<file path="src/rtl/fp_add_pkg.sv">
// Shared definitions for the floating-point adder pipeline: field widths,
// special encodings, normaliser FSM states and the result pack helper.
package fp_add_pkg;

  localparam int unsigned EXP_W   = 8;
  localparam int unsigned FRAC_W  = 23;
  localparam int unsigned EXP_MAX = 255;
  localparam logic [31:0] QNAN    = 32'h7FC0_0000;

  typedef enum logic [1:0] {
    IDLE,
    NORM,
    DONE
  } state_t;

  function automatic logic [EXP_W+FRAC_W:0] pack_fp(
    input logic              sign,
    input logic [EXP_W-1:0]  exp,
    input logic [FRAC_W-1:0] frac
  );
    return {sign, exp, frac};
  endfunction

endpackage

</file>
<file path="src/rtl/fp_add_normalize.sv">
// Stage 3 of the FP adder: iterative normalisation, special-case handling and
// IEEE-754 packing. Define FPA_NORM_RNE_EN to round-to-nearest-even on carry.
module fp_add_normalize
  import fp_add_pkg::*;
#(
  parameter int unsigned EXP_W  = fp_add_pkg::EXP_W,
  parameter int unsigned FRAC_W = fp_add_pkg::FRAC_W
) (
  input  logic                      clk,
  input  logic                      rst,
  input  logic [FRAC_W+1:0]         intmdt_sum2,
  input  logic [EXP_W-1:0]          exp_a2,
  input  logic                      sign_a2,
  input  logic                      sign_b2,
  input  logic                      xor2,
  input  logic                      s2,
  input  logic                      in_valid,
  output logic                      in_ready,
  output logic [EXP_W+FRAC_W:0]     result,
  output logic                      out_valid,
  input  logic                      out_ready,
  output logic                      overflow,
  output logic                      underflow
);

  localparam logic [EXP_W:0] L_EXP_MAX = (EXP_W+1)'(EXP_MAX);
  localparam logic [EXP_W:0] L_EXP_ONE = (EXP_W+1)'(1);

  state_t                r_state, w_state_nxt;
  logic [FRAC_W+1:0]     r_mant, w_mant_nxt, w_mant_shr;
  logic [EXP_W:0]        r_exp, w_exp_nxt, w_exp_inc;
  logic                  r_sign, w_sign_nxt;
  logic                  r_xor, w_xor_nxt;
  logic [EXP_W+FRAC_W:0] r_result, w_result_nxt;
  logic                  r_ovf, w_ovf_nxt;
  logic                  r_unf, w_unf_nxt;
  logic                  w_unused;

  // xor2 is captured for debug visibility only
  assign w_unused = &{1'b0, r_xor};

  always_comb begin
    w_state_nxt  = r_state;
    w_mant_nxt   = r_mant;
    w_exp_nxt    = r_exp;
    w_sign_nxt   = r_sign;
    w_xor_nxt    = r_xor;
    w_result_nxt = r_result;
    w_ovf_nxt    = r_ovf;
    w_unf_nxt    = r_unf;
    w_exp_inc    = r_exp + 1'b1;
    w_mant_shr   = {1'b0, r_mant[FRAC_W+1:1]};
`ifdef FPA_NORM_RNE_EN
    // a carry out of this increment sets bit FRAC_W+1 and costs one more NORM pass
    if (r_mant[0] && w_mant_shr[0]) w_mant_shr = w_mant_shr + 1'b1;
`endif

    unique case (r_state)
      IDLE: begin
        if (in_valid) begin
          w_mant_nxt  = intmdt_sum2;
          w_exp_nxt   = {1'b0, exp_a2};
          w_sign_nxt  = s2 ? sign_b2 : sign_a2;
          w_xor_nxt   = xor2;
          w_ovf_nxt   = 1'b0;
          w_unf_nxt   = 1'b0;
          w_state_nxt = NORM;
        end
      end
      NORM: begin
        if (r_exp == L_EXP_MAX) begin
          w_result_nxt = (r_mant[FRAC_W-1:0] == '0) ? pack_fp(r_sign, '1, '0) : QNAN;
          w_state_nxt  = DONE;
        end else if (r_mant == '0) begin
          w_result_nxt = '0;
          w_state_nxt  = DONE;
        end else if (r_mant[FRAC_W+1]) begin
          w_mant_nxt = w_mant_shr;
          w_exp_nxt  = w_exp_inc;
          if (w_exp_inc == L_EXP_MAX) begin
            w_result_nxt = pack_fp(r_sign, '1, '0);
            w_ovf_nxt    = 1'b1;
            w_state_nxt  = DONE;
          end else if (!w_mant_shr[FRAC_W+1]) begin
            w_result_nxt = pack_fp(r_sign, w_exp_inc[EXP_W-1:0], w_mant_shr[FRAC_W-1:0]);
            w_state_nxt  = DONE;
          end
        end else if (r_mant[FRAC_W]) begin
          w_result_nxt = pack_fp(r_sign, r_exp[EXP_W-1:0], r_mant[FRAC_W-1:0]);
          w_state_nxt  = DONE;
        end else if (r_exp <= L_EXP_ONE) begin
          w_result_nxt = pack_fp(r_sign, '0, '0);
          w_unf_nxt    = 1'b1;
          w_state_nxt  = DONE;
        end else begin
          w_mant_nxt = r_mant << 1;
          w_exp_nxt  = r_exp - 1'b1;
        end
      end
      DONE: begin
        if (out_ready) w_state_nxt = IDLE;
      end
      default: w_state_nxt = IDLE;
    endcase
  end

  always_ff @(posedge clk) begin
    if (rst) begin
      r_state  <= IDLE;
      r_mant   <= '0;
      r_exp    <= '0;
      r_sign   <= 1'b0;
      r_xor    <= 1'b0;
      r_result <= '0;
      r_ovf    <= 1'b0;
      r_unf    <= 1'b0;
    end else begin
      r_state  <= w_state_nxt;
      r_mant   <= w_mant_nxt;
      r_exp    <= w_exp_nxt;
      r_sign   <= w_sign_nxt;
      r_xor    <= w_xor_nxt;
      r_result <= w_result_nxt;
      r_ovf    <= w_ovf_nxt;
      r_unf    <= w_unf_nxt;
    end
  end

  assign in_ready  = (r_state == IDLE);
  assign out_valid = (r_state == DONE);
  assign result    = r_result;
  assign overflow  = r_ovf;
  assign underflow = r_unf;

endmodule

</file>
<file path="config.mk">
export PLATFORM = ihp-sg13g2
export DESIGN_NAME = fp_add_normalize
export DESIGN_NICKNAME = d
export VERILOG_FILES = /design/src/rtl/fp_add_pkg.sv /design/src/rtl/fp_add_normalize.sv
export SDC_FILE = /design/constraint.sdc
export NUM_CORES = 1
export LEC_CHECK = 0
export BUFFER_PORTS_ARGS = -buffer_cell sg13g2_buf_2
export CAP_MARGIN = 20
export CORE_MARGIN = 25
export CORE_UTILIZATION = 40
export CTS_BUF_LIST = sg13g2_buf_8
export DETAILED_ROUTE_END_ITERATION = 6
export GPL_TIMING_DRIVEN = 1
export HOLD_SLACK_MARGIN = 0.06
export PLACE_DENSITY_LB_ADDON = 0.12
export SLEW_MARGIN = 25
export SYNTH_ARGS = -nofsm -noshare
export SYNTH_HDL_FRONTEND = slang
export SYNTH_SLANG_ARGS = --single-unit
</file>
<file path="constraint.sdc">
create_clock -name clk -period 1.69 [get_ports clk]
set_input_delay 0.338 -clock clk [delete_from_list [all_inputs] [get_ports clk]]
set_output_delay 0.338 -clock clk [all_outputs]
set_load 0.05 [all_outputs]
</file>
# --- Word-level counts from Yosys, hierarchy flattened ---
# Cells that the tools add are included.
# Widths: inputs -> output; s select.
totals:
  elab_cells: 81
  input_bits: 41
  output_inout_bits: 36
  register_bits: 71
classes:
  order_cmp: 1
  n_reduce_logical: 12
  n_mux: 42
  addsub: 2
  eq_ne: 16
op_table:
  columns: ["cell", "count"]
  rows:
  - ["$mux 32", 6]
  - ["$mux 25", 3]
  - ["$mux 24", 3]
  - ["$mux 9", 6]
  - ["$pmux 25 s2", 1]
  - ["$mux 31", 1]
  - ["$logic_not 25->1", 1]
  - ["$logic_not 23->1", 1]
  - ["$eq 9x8->1 const B", 2]
  - ["$pmux 9 s2", 1]
  - ["$ne 2x2->1 const B", 8]
  - ["$mux 2", 7]
  - ["$reduce_and 6->1", 2]
  - ["$mux 1", 11]
  - ["$add 9x1->9 const B", 1]
  - ["$le 9x1->1 const B", 1]
  - ["$sub 9x1->9 const B", 1]
  - ["$reduce_and 7->1", 1]
  - ["$ne 3x3->1 const B", 2]
  - ["$ne 6x6->1 const B", 1]
  - ["$pmux 2 s3", 1]
  - ["$reduce_bool 5->1", 1]
  - ["$pmux 1 s2", 2]
  - ["$reduce_and 2->1", 2]
  - ["7 further kinds", 7]

# --- Logic depth before layout (Yosys ltp) ---
# Gate-level depths: netlist of the first run.
logic_depth:
  ltp_word: 7
  ltp_mapped: 10
  mapped_depth_nobuf: 5

# --- Worst setup path before layout of the first run ---
# No wires, ideal clock.
synth_timing:
  path_type: "reg-to-reg"
  start: "register r_exp[2]"
  end: "register r_mant[20]"
  setup_slack_ps: 452
  period_less_slack_ps: 1238
  setup_time_ps: 127
  t_arrival_ps: 1111
  path_buffers: 5
  required_time_ps: 1563
  stages_incl_launch_ff: 11
  path_cell_list: "dfrbpq_1 > buf_8 > or4_1 > buf_4 > o21ai_1 > a22oi_1 > buf_4 > and2_1 > buf_4 > buf_8 > o21ai_1"
synth_via:
  elab_chain_len: 3
  elab_cells_between_ends: 5
  classes_between: "order compare (1); eq/ne (3); reduce/logical (1)"
synth_lines:
  columns: ["item", "line_no", "source"]
  rows:
  - ["from (decl)", "fp_add_normalize.sv:31", "logic [EXP_W:0] r_exp, w_exp_nxt, w_exp_inc;"]
  - ["from (signal assigned)", "fp_add_normalize.sv:120", "r_exp <= w_exp_nxt;"]
  - ["$le 9x1->1 or $eq 9x8->1 (tied branches)", "fp_add_normalize.sv:91, fp_add_normalize.sv:71", null]
  - ["$ne 3x3->1 (no line) or $ne 2x2->1 (tied branches)", null, null]
  - ["$reduce_and 6->1 (no line) *", null, null]
  - ["to (signal assigned)", "fp_add_normalize.sv:119", "r_mant <= w_mant_nxt;"]
  - ["to (decl)", "fp_add_normalize.sv:30", "logic [FRAC_W+1:0] r_mant, w_mant_nxt, w_mant_shr;"]
# Mark *: on every way between the ends. The rest lies on a longest branch, timed or not.
# A chain may end at the register's enable or synchronous reset.

# --- Worst setup path after layout of the first run ---
layout_timing:
  start: "register r_mant[4]"
  end: "register r_result[11], in the netlist result[11]"
layout_via:
  elab_chain_len: 3
  elab_cells_between_ends: 5
  classes_between: "mux (2); reduce/logical (3)"
layout_lines:
  columns: ["item", "line_no", "source"]
  rows:
  - ["$logic_not 25->1 *", "fp_add_normalize.sv:74", "end else if (r_mant == '0) begin"]
  - ["$reduce_bool 5->1 (no line) or $mux 32 (tied branches)", null, null]
  - ["$reduce_and 2->1 (no line) or $mux 32 (tied branches)", null, null]
  - ["to (signal assigned)", "fp_add_normalize.sv:123", "r_result <= w_result_nxt;"]
  - ["to (decl)", "fp_add_normalize.sv:34", "logic [EXP_W+FRAC_W:0] r_result, w_result_nxt;"]
# Marked as above.

==> results of run 1 <==
[through the flow]
stage	instance area (um2)	std cells	power [mW]	hold WS, ps	util
finish	10500	838	5.13	295	0.498
global route	10500	838	5.38	291	0.498
CTS	10500	838	5.13	285	0.496
detailed placement	10100	812	3.89	291	0.475
global placement	10100	812	3.87	289	0.475
floorplan	9270	698	3.56	273	-
[metal layers]
layer,up-vias,part of all wire
Metal3,125,0.51
Metal1,2621,-
Metal2,2251,0.46
Metal5,-,0
Metal4,0,0.033
[state kept, by name (all words and copies together), names as in the netlist]
name	count
result	32
r_exp	9
r_state	2
overflow	1
r_sign	1
r_mant	25
underflow	1
[power by group through the flow]
stage | Sequential, mW | Clock (mW) | Combinational [mW]
floorplan | 2.69 | 0 | 0.871
global placement | 2.65 | 0 | 1.22
detailed placement | 2.65 | 0 | 1.24
CTS | 2.63 | 1.25 | 1.24
global route | 2.66 | 1.32 | 1.40
finish | 2.64 | 1.23 | 1.26
[placed cells by master (no fill, tap or decap), types with 21 or more instances in the layout]
cell,netlist,layout
a21o_1,28,28
a21oi_1,65,65
a221oi_1,39,39
buf_1,34,104
buf_2,23,80
dfrbpq_1,71,71
inv_1,60,69
nand2_1,71,71
nand3_1,32,32
nand4_1,31,31
nor2_1,21,21
o21ai_1,65,65
tiehi,1,71
[worst reg2reg max path, stage by stage (launching register included)]
cell      delay [ps]
dfrbpq_1         230
nor4_1           190
and4_1           260
nand2_1          220
buf_1            190
a221oi_1         210
a21o_1           110
[cells in the mapped netlist, types with 21 or more instances]
library cell  count
a21oi_1          65
nand2_1          71
o21ai_1          65
a221oi_1         39
buf_2            23
inv_1            60
nand4_1          31
dfrbpq_1         71
nor2_1           21
a21o_1           28
buf_1            34
nand3_1          32
[kinds of logic (layout without fill, tap and decap cells)]
| group | count (synthesis) | count (layout) | share of synthesized area |
|---|---|---|---|
| and+or+nand+nor | 211 | 211 | 0.216 |
| xor gates and xnor gates | 3 | 3 | 0.00497 |
| buffers and inverters | 133 | 273 | 0.123 |
| other | 1 | 71 | 0.000829 |
| AOI/OAI and AO/OA | 206 | 206 | 0.251 |
| DFF | 71 | 71 | 0.397 |
| muxes | 3 | 3 | 0.00621 |
[final cells by class]
cell class	count	area [um2]
multi-input cells	423	4230
repair buffers	187	1540
inverters	60	327
clock inverters	9	49.0
tie cells	71	515
fillers	1330	10600
flip-flops and latches	71	3480
clock buffers	17	401
[final timing paths]
path / startpoint / end / slack, ps / depth (start not counted)
min: result[31] / result[31] / 300 / 2
max: r_mant[4] / result[11] / 180 / 6
min reg2reg: result[31] / result[31] / 300 / 2
max reg2reg: r_mant[4] / result[11] / 180 / 6
[repair_timing]
item	in CTS	in global routing
setup buffers	0	0
gates resized for setup	0	3
setup endpoints to repair	0	7
==> results.tsv, run 1 <==
stage	metric	value	unit
outcome	status	finished, violations left	
outcome	failing checks	max-fanout violations	
power_and_ir_drop	switching share of total power	0.281	
sta	Slew Limit Fails	0	
synth	mean post-synth cell area	13.9	um2
sta	RSZ-0062 raised after global routing	no	
place	I/O Buffers	75	
synth	Synth top area share	0.397	
drt	WL Metal3	10.7	mm
drt	via density per instance	5.96	
global_routing	largest net degree at the start of global routing	17	
power_and_ir_drop	NetSw	1.44	mW
hold_path	Worst Hold Class	flip-flop to flip-flop	
sta	min Tclk post-route	1510	ps
global_routing	gr busiest metal	Metal2	
global_routing	antenna violations before repair	0	
global_routing	grt Metal2 use	0.160	
synth	flops & latches, synth	71	
power_and_ir_drop	power per cell area	486	nW/um2
sta	relative slew slack	0.863	
synth	Synth warnings	1	
clocking	CTS clk-pin slew, worst paths	30	ps
global_routing	Congestion Overflow GR	0	
power_and_ir_drop	VDD IR-drop max	8.95	mV
synth	Mapped Area	8760	um2
drt	wire length on Metal2	9.63	mm
global_routing	first-pass GRT wire length	32.6	mm
drt	drt initial violations	384	
cells_and_area	n_diodes	0	
worst_setup_path	crit path max fanout	8	
power_and_ir_drop	P_int	3.69	mW
sta	setup tns final	0	ps
floorplanning	CORE AREA	21200	um2
clocking	hold buffer count at CTS	0	
worst_setup_path	Crit path largest cell delay	260	ps
drt	routed vias	4997	
place	pre-CTS setup slack	110	ps
worst_setup_path	crit-path cells	nor4_1, and4_1, nand2_1, buf_1, a221oi_1, a21o_1	
worst_setup_path	Crit path max-delay family	simple AND/OR/NAND/NOR gates	
worst_setup_path	Setup CP Type	flip-flop to flip-flop	
worst_setup_path	Req. time, crit path	1800	ps
worst_setup_path	CP bufs+invs	1	
floorplanning	n_taps	0	
drt	WL/cell	25.1	um
synth	ranking of synthesized cells by area	dfrbpq_1 40%, a21oi_1 6.7%, o21ai_1 6.7%	
power_and_ir_drop	LEAKAGE	696	nW
synth	leading area contributor after synthesis	dfrbpq_1	
floorplanning	Row Count	38	
worst_setup_path	CP Capture Type	flip-flop	
power_and_ir_drop	combinational cell fraction of total power	0.246	
floorplanning	die area	39200	um2
drt	drt total wl	21.0	mm
place	Detail Placement HPWL	17.2	mm
drt	Routed Antenna Nets	0	
sta	final worst-path cycle share	0.894	
cells_and_area	fraction of layout cells with a size suffix above 1	0.125	
sta	fmax	0.662	GHz
drt	TritonRoute pass-1 iters	4	
floorplanning	Die H	198	um
clocking	Sink Count	71	
power_and_ir_drop	Flop pwr share	0.515	
global_routing	Metal4 Use GR	0.00271	
sta	max-fanout violation count	1	
synth	count of cell types in the netlist	32	
clocking	number of buffers created by CTS	17	
cells_and_area	P&R area growth vs syn	20.3	%
synth	top_reg_cell synth	dfrbpq_1	
place	routability congestion estimate	0.527	
clocking	H-Tree Depth	4	
global_routing	Metal3 Usage GRT	0.130	
sta	PnR worst setup slack	178	ps
sta	final setup fails	0	
worst_setup_path	CP Launch Type	flip-flop	
global_routing	vias in the first global route	5024	
sta	skew final	5.94	ps
sta	Slew @ Worst Pin	343	ps
cells_and_area	Net count, final	872	
global_routing	Tot GR Track Use	0.0724	
clocking	Max Buffers Root-to-Sink	2	
power_and_ir_drop	Clk pwr share	0.240	
floorplanning	I/O pins	77	
drt	DR WL Metal4	690	um
floorplanning	initial core utilization	0.414	
clocking	Skew-Pair Late Insertion Delay	230	ps
run	max cap viols	0	
synth	register area share after synthesis	0.397	
synth	Mapped Cells	628	
worst_setup_path	crit path DAT	1620	ps
sta	Final Hold Viols	0	
floorplanning	Die W	198	um
worst_setup_path	CP max stage cell	and4_1	
clocking	CTS tree	done	
drt	DR DRC count	0	
clocking	Clock Root Buffer	buf_8	
No activity file was read; power rests on OpenSTA's default activity.
==> run 2, diff against run 1 <==
- CTS_BUF_LIST: sg13g2_buf_8 -> sg13g2_buf_8 sg13g2_buf_16
==> run 2 against run 1 <==
Against the previous run: the flow still finishes with violations (max-fanout violations); first-iteration DRC count shrank 6.3%; critical path depth stayed put; maximum frequency is 0.49% lower; clock power is 64% higher; setup slack got worse by 7.5 ps; flip-flop and latch count unchanged; clock skew hardly changed; combinational power about the same; cell count stayed put; sequential power about the same; sequential share of layout area fell by 1.1 points.
==> results.tsv, run 2 (synthesis gave the netlist of run 1 again) <==
stage	metric	value	unit
sta	fmax	0.658	GHz
clocking	CTS tree	done	
sta	final worst-path cycle share	0.899	
clocking	hold buffer count at CTS	0	
floorplanning	die area	39200	um2
power_and_ir_drop	Flop pwr share	0.446	
sta	setup tns final	0	ps
cells_and_area	commonest cells after routing, fill and taps aside	104 x buf_1, 80 x buf_2, 71 x nand2_1, 71 x dfrbpq_1, 71 x tiehi	
sta	final setup fails	0	
drt	via density per instance	5.96	
worst_setup_path	crit-path cells	nor4_1, and4_1, nand2_1, buf_1, a221oi_1, a21o_1	
power_and_ir_drop	total power	5.92	mW
cells_and_area	max FFs per register	32	
floorplanning	initial core utilization	0.414	
sta	Final Hold Viols	0	
drt	routed vias	4997	
worst_setup_path	crit path max fanout	8	
power_and_ir_drop	LEAKAGE	687	nW
worst_setup_path	Req. time, crit path	1870	ps
drt	drt initial violations	360	
floorplanning	I/O pins	77	
global_routing	Tot GR Track Use	0.0721	
sta	PnR worst setup slack	171	ps
place	Placed Cells	812	
worst_setup_path	Crit path largest cell delay	260	ps
clocking	CTS clk-pin slew, worst paths	30	ps
place	I/O Buffers	75	
place	Detail Placement HPWL	17.2	mm
clocking	H-Tree Depth	4	
worst_setup_path	Reg-to-Reg End	result[11]	
cells_and_area	n_diodes	0	
global_routing	first-pass GRT wire length	32.6	mm
power_and_ir_drop	combinational cell fraction of total power	0.212	
global_routing	largest net degree at the start of global routing	17	
cells_and_area	Net count, final	872	
worst_setup_path	Setup CP Type	flip-flop to flip-flop	
sta	RSZ-0062 raised after global routing	no	
worst_setup_path	reg-to-reg slack, setup	170	ps
clocking	Skew-Pair Late Insertion Delay	290	ps
power_and_ir_drop	VDD IR-drop max	6.63	mV
sta	relative slew slack	0.862	
floorplanning	Die H	198	um
clocking	Max Buffers Root-to-Sink	2	
clocking	Clock Root Buffer	buf_8	
floorplanning	n_taps	0	
sta	skew final	6.02	ps
global_routing	vias in the first global route	5004	
worst_setup_path	CP Capture Type	flip-flop	
clocking	Post-CTS Setup Inserts	0	
sta	max-fanout violation count	1	
floorplanning	Die W	198	um
place	routability congestion estimate	0.527	
hold_path	Worst Hold Class	primary input to flip-flop	
floorplanning	Row Count	38	
hold_path	HP Start	in_valid	
hold_path	hold path cells	2	
global_routing	antenna violations before repair	0	
power_and_ir_drop	Clk pwr share	0.341	
drt	DR DRC count	0	
worst_setup_path	reg2reg path depth	6	
outcome	status	finished, violations left	
cells_and_area	commonest non-fill, non-tap cell in the layout	buf_1	
drt	TritonRoute pass-1 iters	4	
run	max cap viols	0	
power_and_ir_drop	switching share of total power	0.261	
sta	min Tclk post-route	1520	ps
power_and_ir_drop	P_int	4.37	mW
cells_and_area	Finished Core Util	0.514	
floorplanning	CORE AREA	21200	um2
power_and_ir_drop	power per cell area	544	nW/um2
place	pre-CTS setup slack	110	ps
clocking	Sink Count	71	
cells_and_area	P&R area growth vs syn	24.3	%
worst_setup_path	CP max stage cell	and4_1	
outcome	failing checks	max-fanout violations	
drt	WL/cell	25.0	um
power_and_ir_drop	NetSw	1.55	mW
cells_and_area	fin cells	838	
cells_and_area	fraction of layout cells with a size suffix above 1	0.125	
sta	Slew @ Worst Pin	346	ps
hold_path	Hold Path End	underflow	
clocking	number of buffers created by CTS	17	
global_routing	Congestion Overflow GR	0	
worst_setup_path	crit path DAT	1700	ps
worst_setup_path	CP Launch Type	flip-flop	
drt	Routed Antenna Nets	0	
worst_setup_path	r2r startpoint	r_mant[4]	
drt	drt total wl	21.0	mm
sta	Slew Limit Fails	0	
run 2: cell types whose count changed in the layout (fill, tap and decap cells not counted):
| cell | before | now |
|---|---|---|
| buf_8 | 19 | 3 |
| buf_16 | 0 | 16 |
run 2: layout make-up:
cell class | count | area, um2
inverters | 60 | 327
multi-input cells | 423 | 4230
fillers | 1296 | 10300
clock inverters | 9 | 49.0
repair buffers | 187 | 1540
clock buffers | 17 | 749
flip-flops and latches | 71 | 3480
tie cells | 71 | 515
run 2: stage by stage:
step / hold slack (ps) / cell area (um2)
CTS: 210 / 10900
floorplan: 273 / 9270
global route: 224 / 10900
detailed placement: 291 / 10100
finish: 236 / 10900
global placement: 289 / 10100
run 2: critical path, delay by kind of cell (launching register included):
family | cells | cell delay, ps
buffers and inverters | 1 | 190
AOI/OAI and AO/OA | 2 | 320
and+or+nand+nor | 3 | 670
DFF | 1 | 220
run 2: power groups by stage:
stage | Combinational (mW) | Sequential, mW | Clock [mW]
2_1_floorplan | 0.871 | 2.69 | 0
3_3_place_gp | 1.22 | 2.65 | 0
3_5_place_dp | 1.24 | 2.65 | 0
4_1_cts | 1.24 | 2.64 | 2.05
5_1_grt | 1.40 | 2.66 | 2.12
6_report | 1.26 | 2.64 | 2.02
run 2: worst max-delay path by stage:
stage	startpoint	to	slack [ps]	depth (start not counted)
final	r_mant[4]	result[11]	170	6
after global routing	r_mant[4]	r_exp[3]	50	7
after CTS	r_mant[15]	r_exp[3]	120	7
after detailed placement	r_mant[5]	result[30]	110	6
after global placement	r_mant[5]	result[11]	100	6
after floorplan	r_exp[2]	r_mant[20]	450	10
run 2: timing repair:
item                                    CTS  global route
endpoints found under the setup margin    0             7
endpoints found under the hold margin     0             0
resized for setup                         0             3
run 2: per-layer routing:
metal / vias up / wire [um] / global-route usage
Metal5: - / 5 / 0
Metal4: 2 / 601 / 0.00136
Metal3: 122 / 10700 / 0.130
Metal2: 2246 / 9670 / 0.160
Metal1: 2627 / - / -
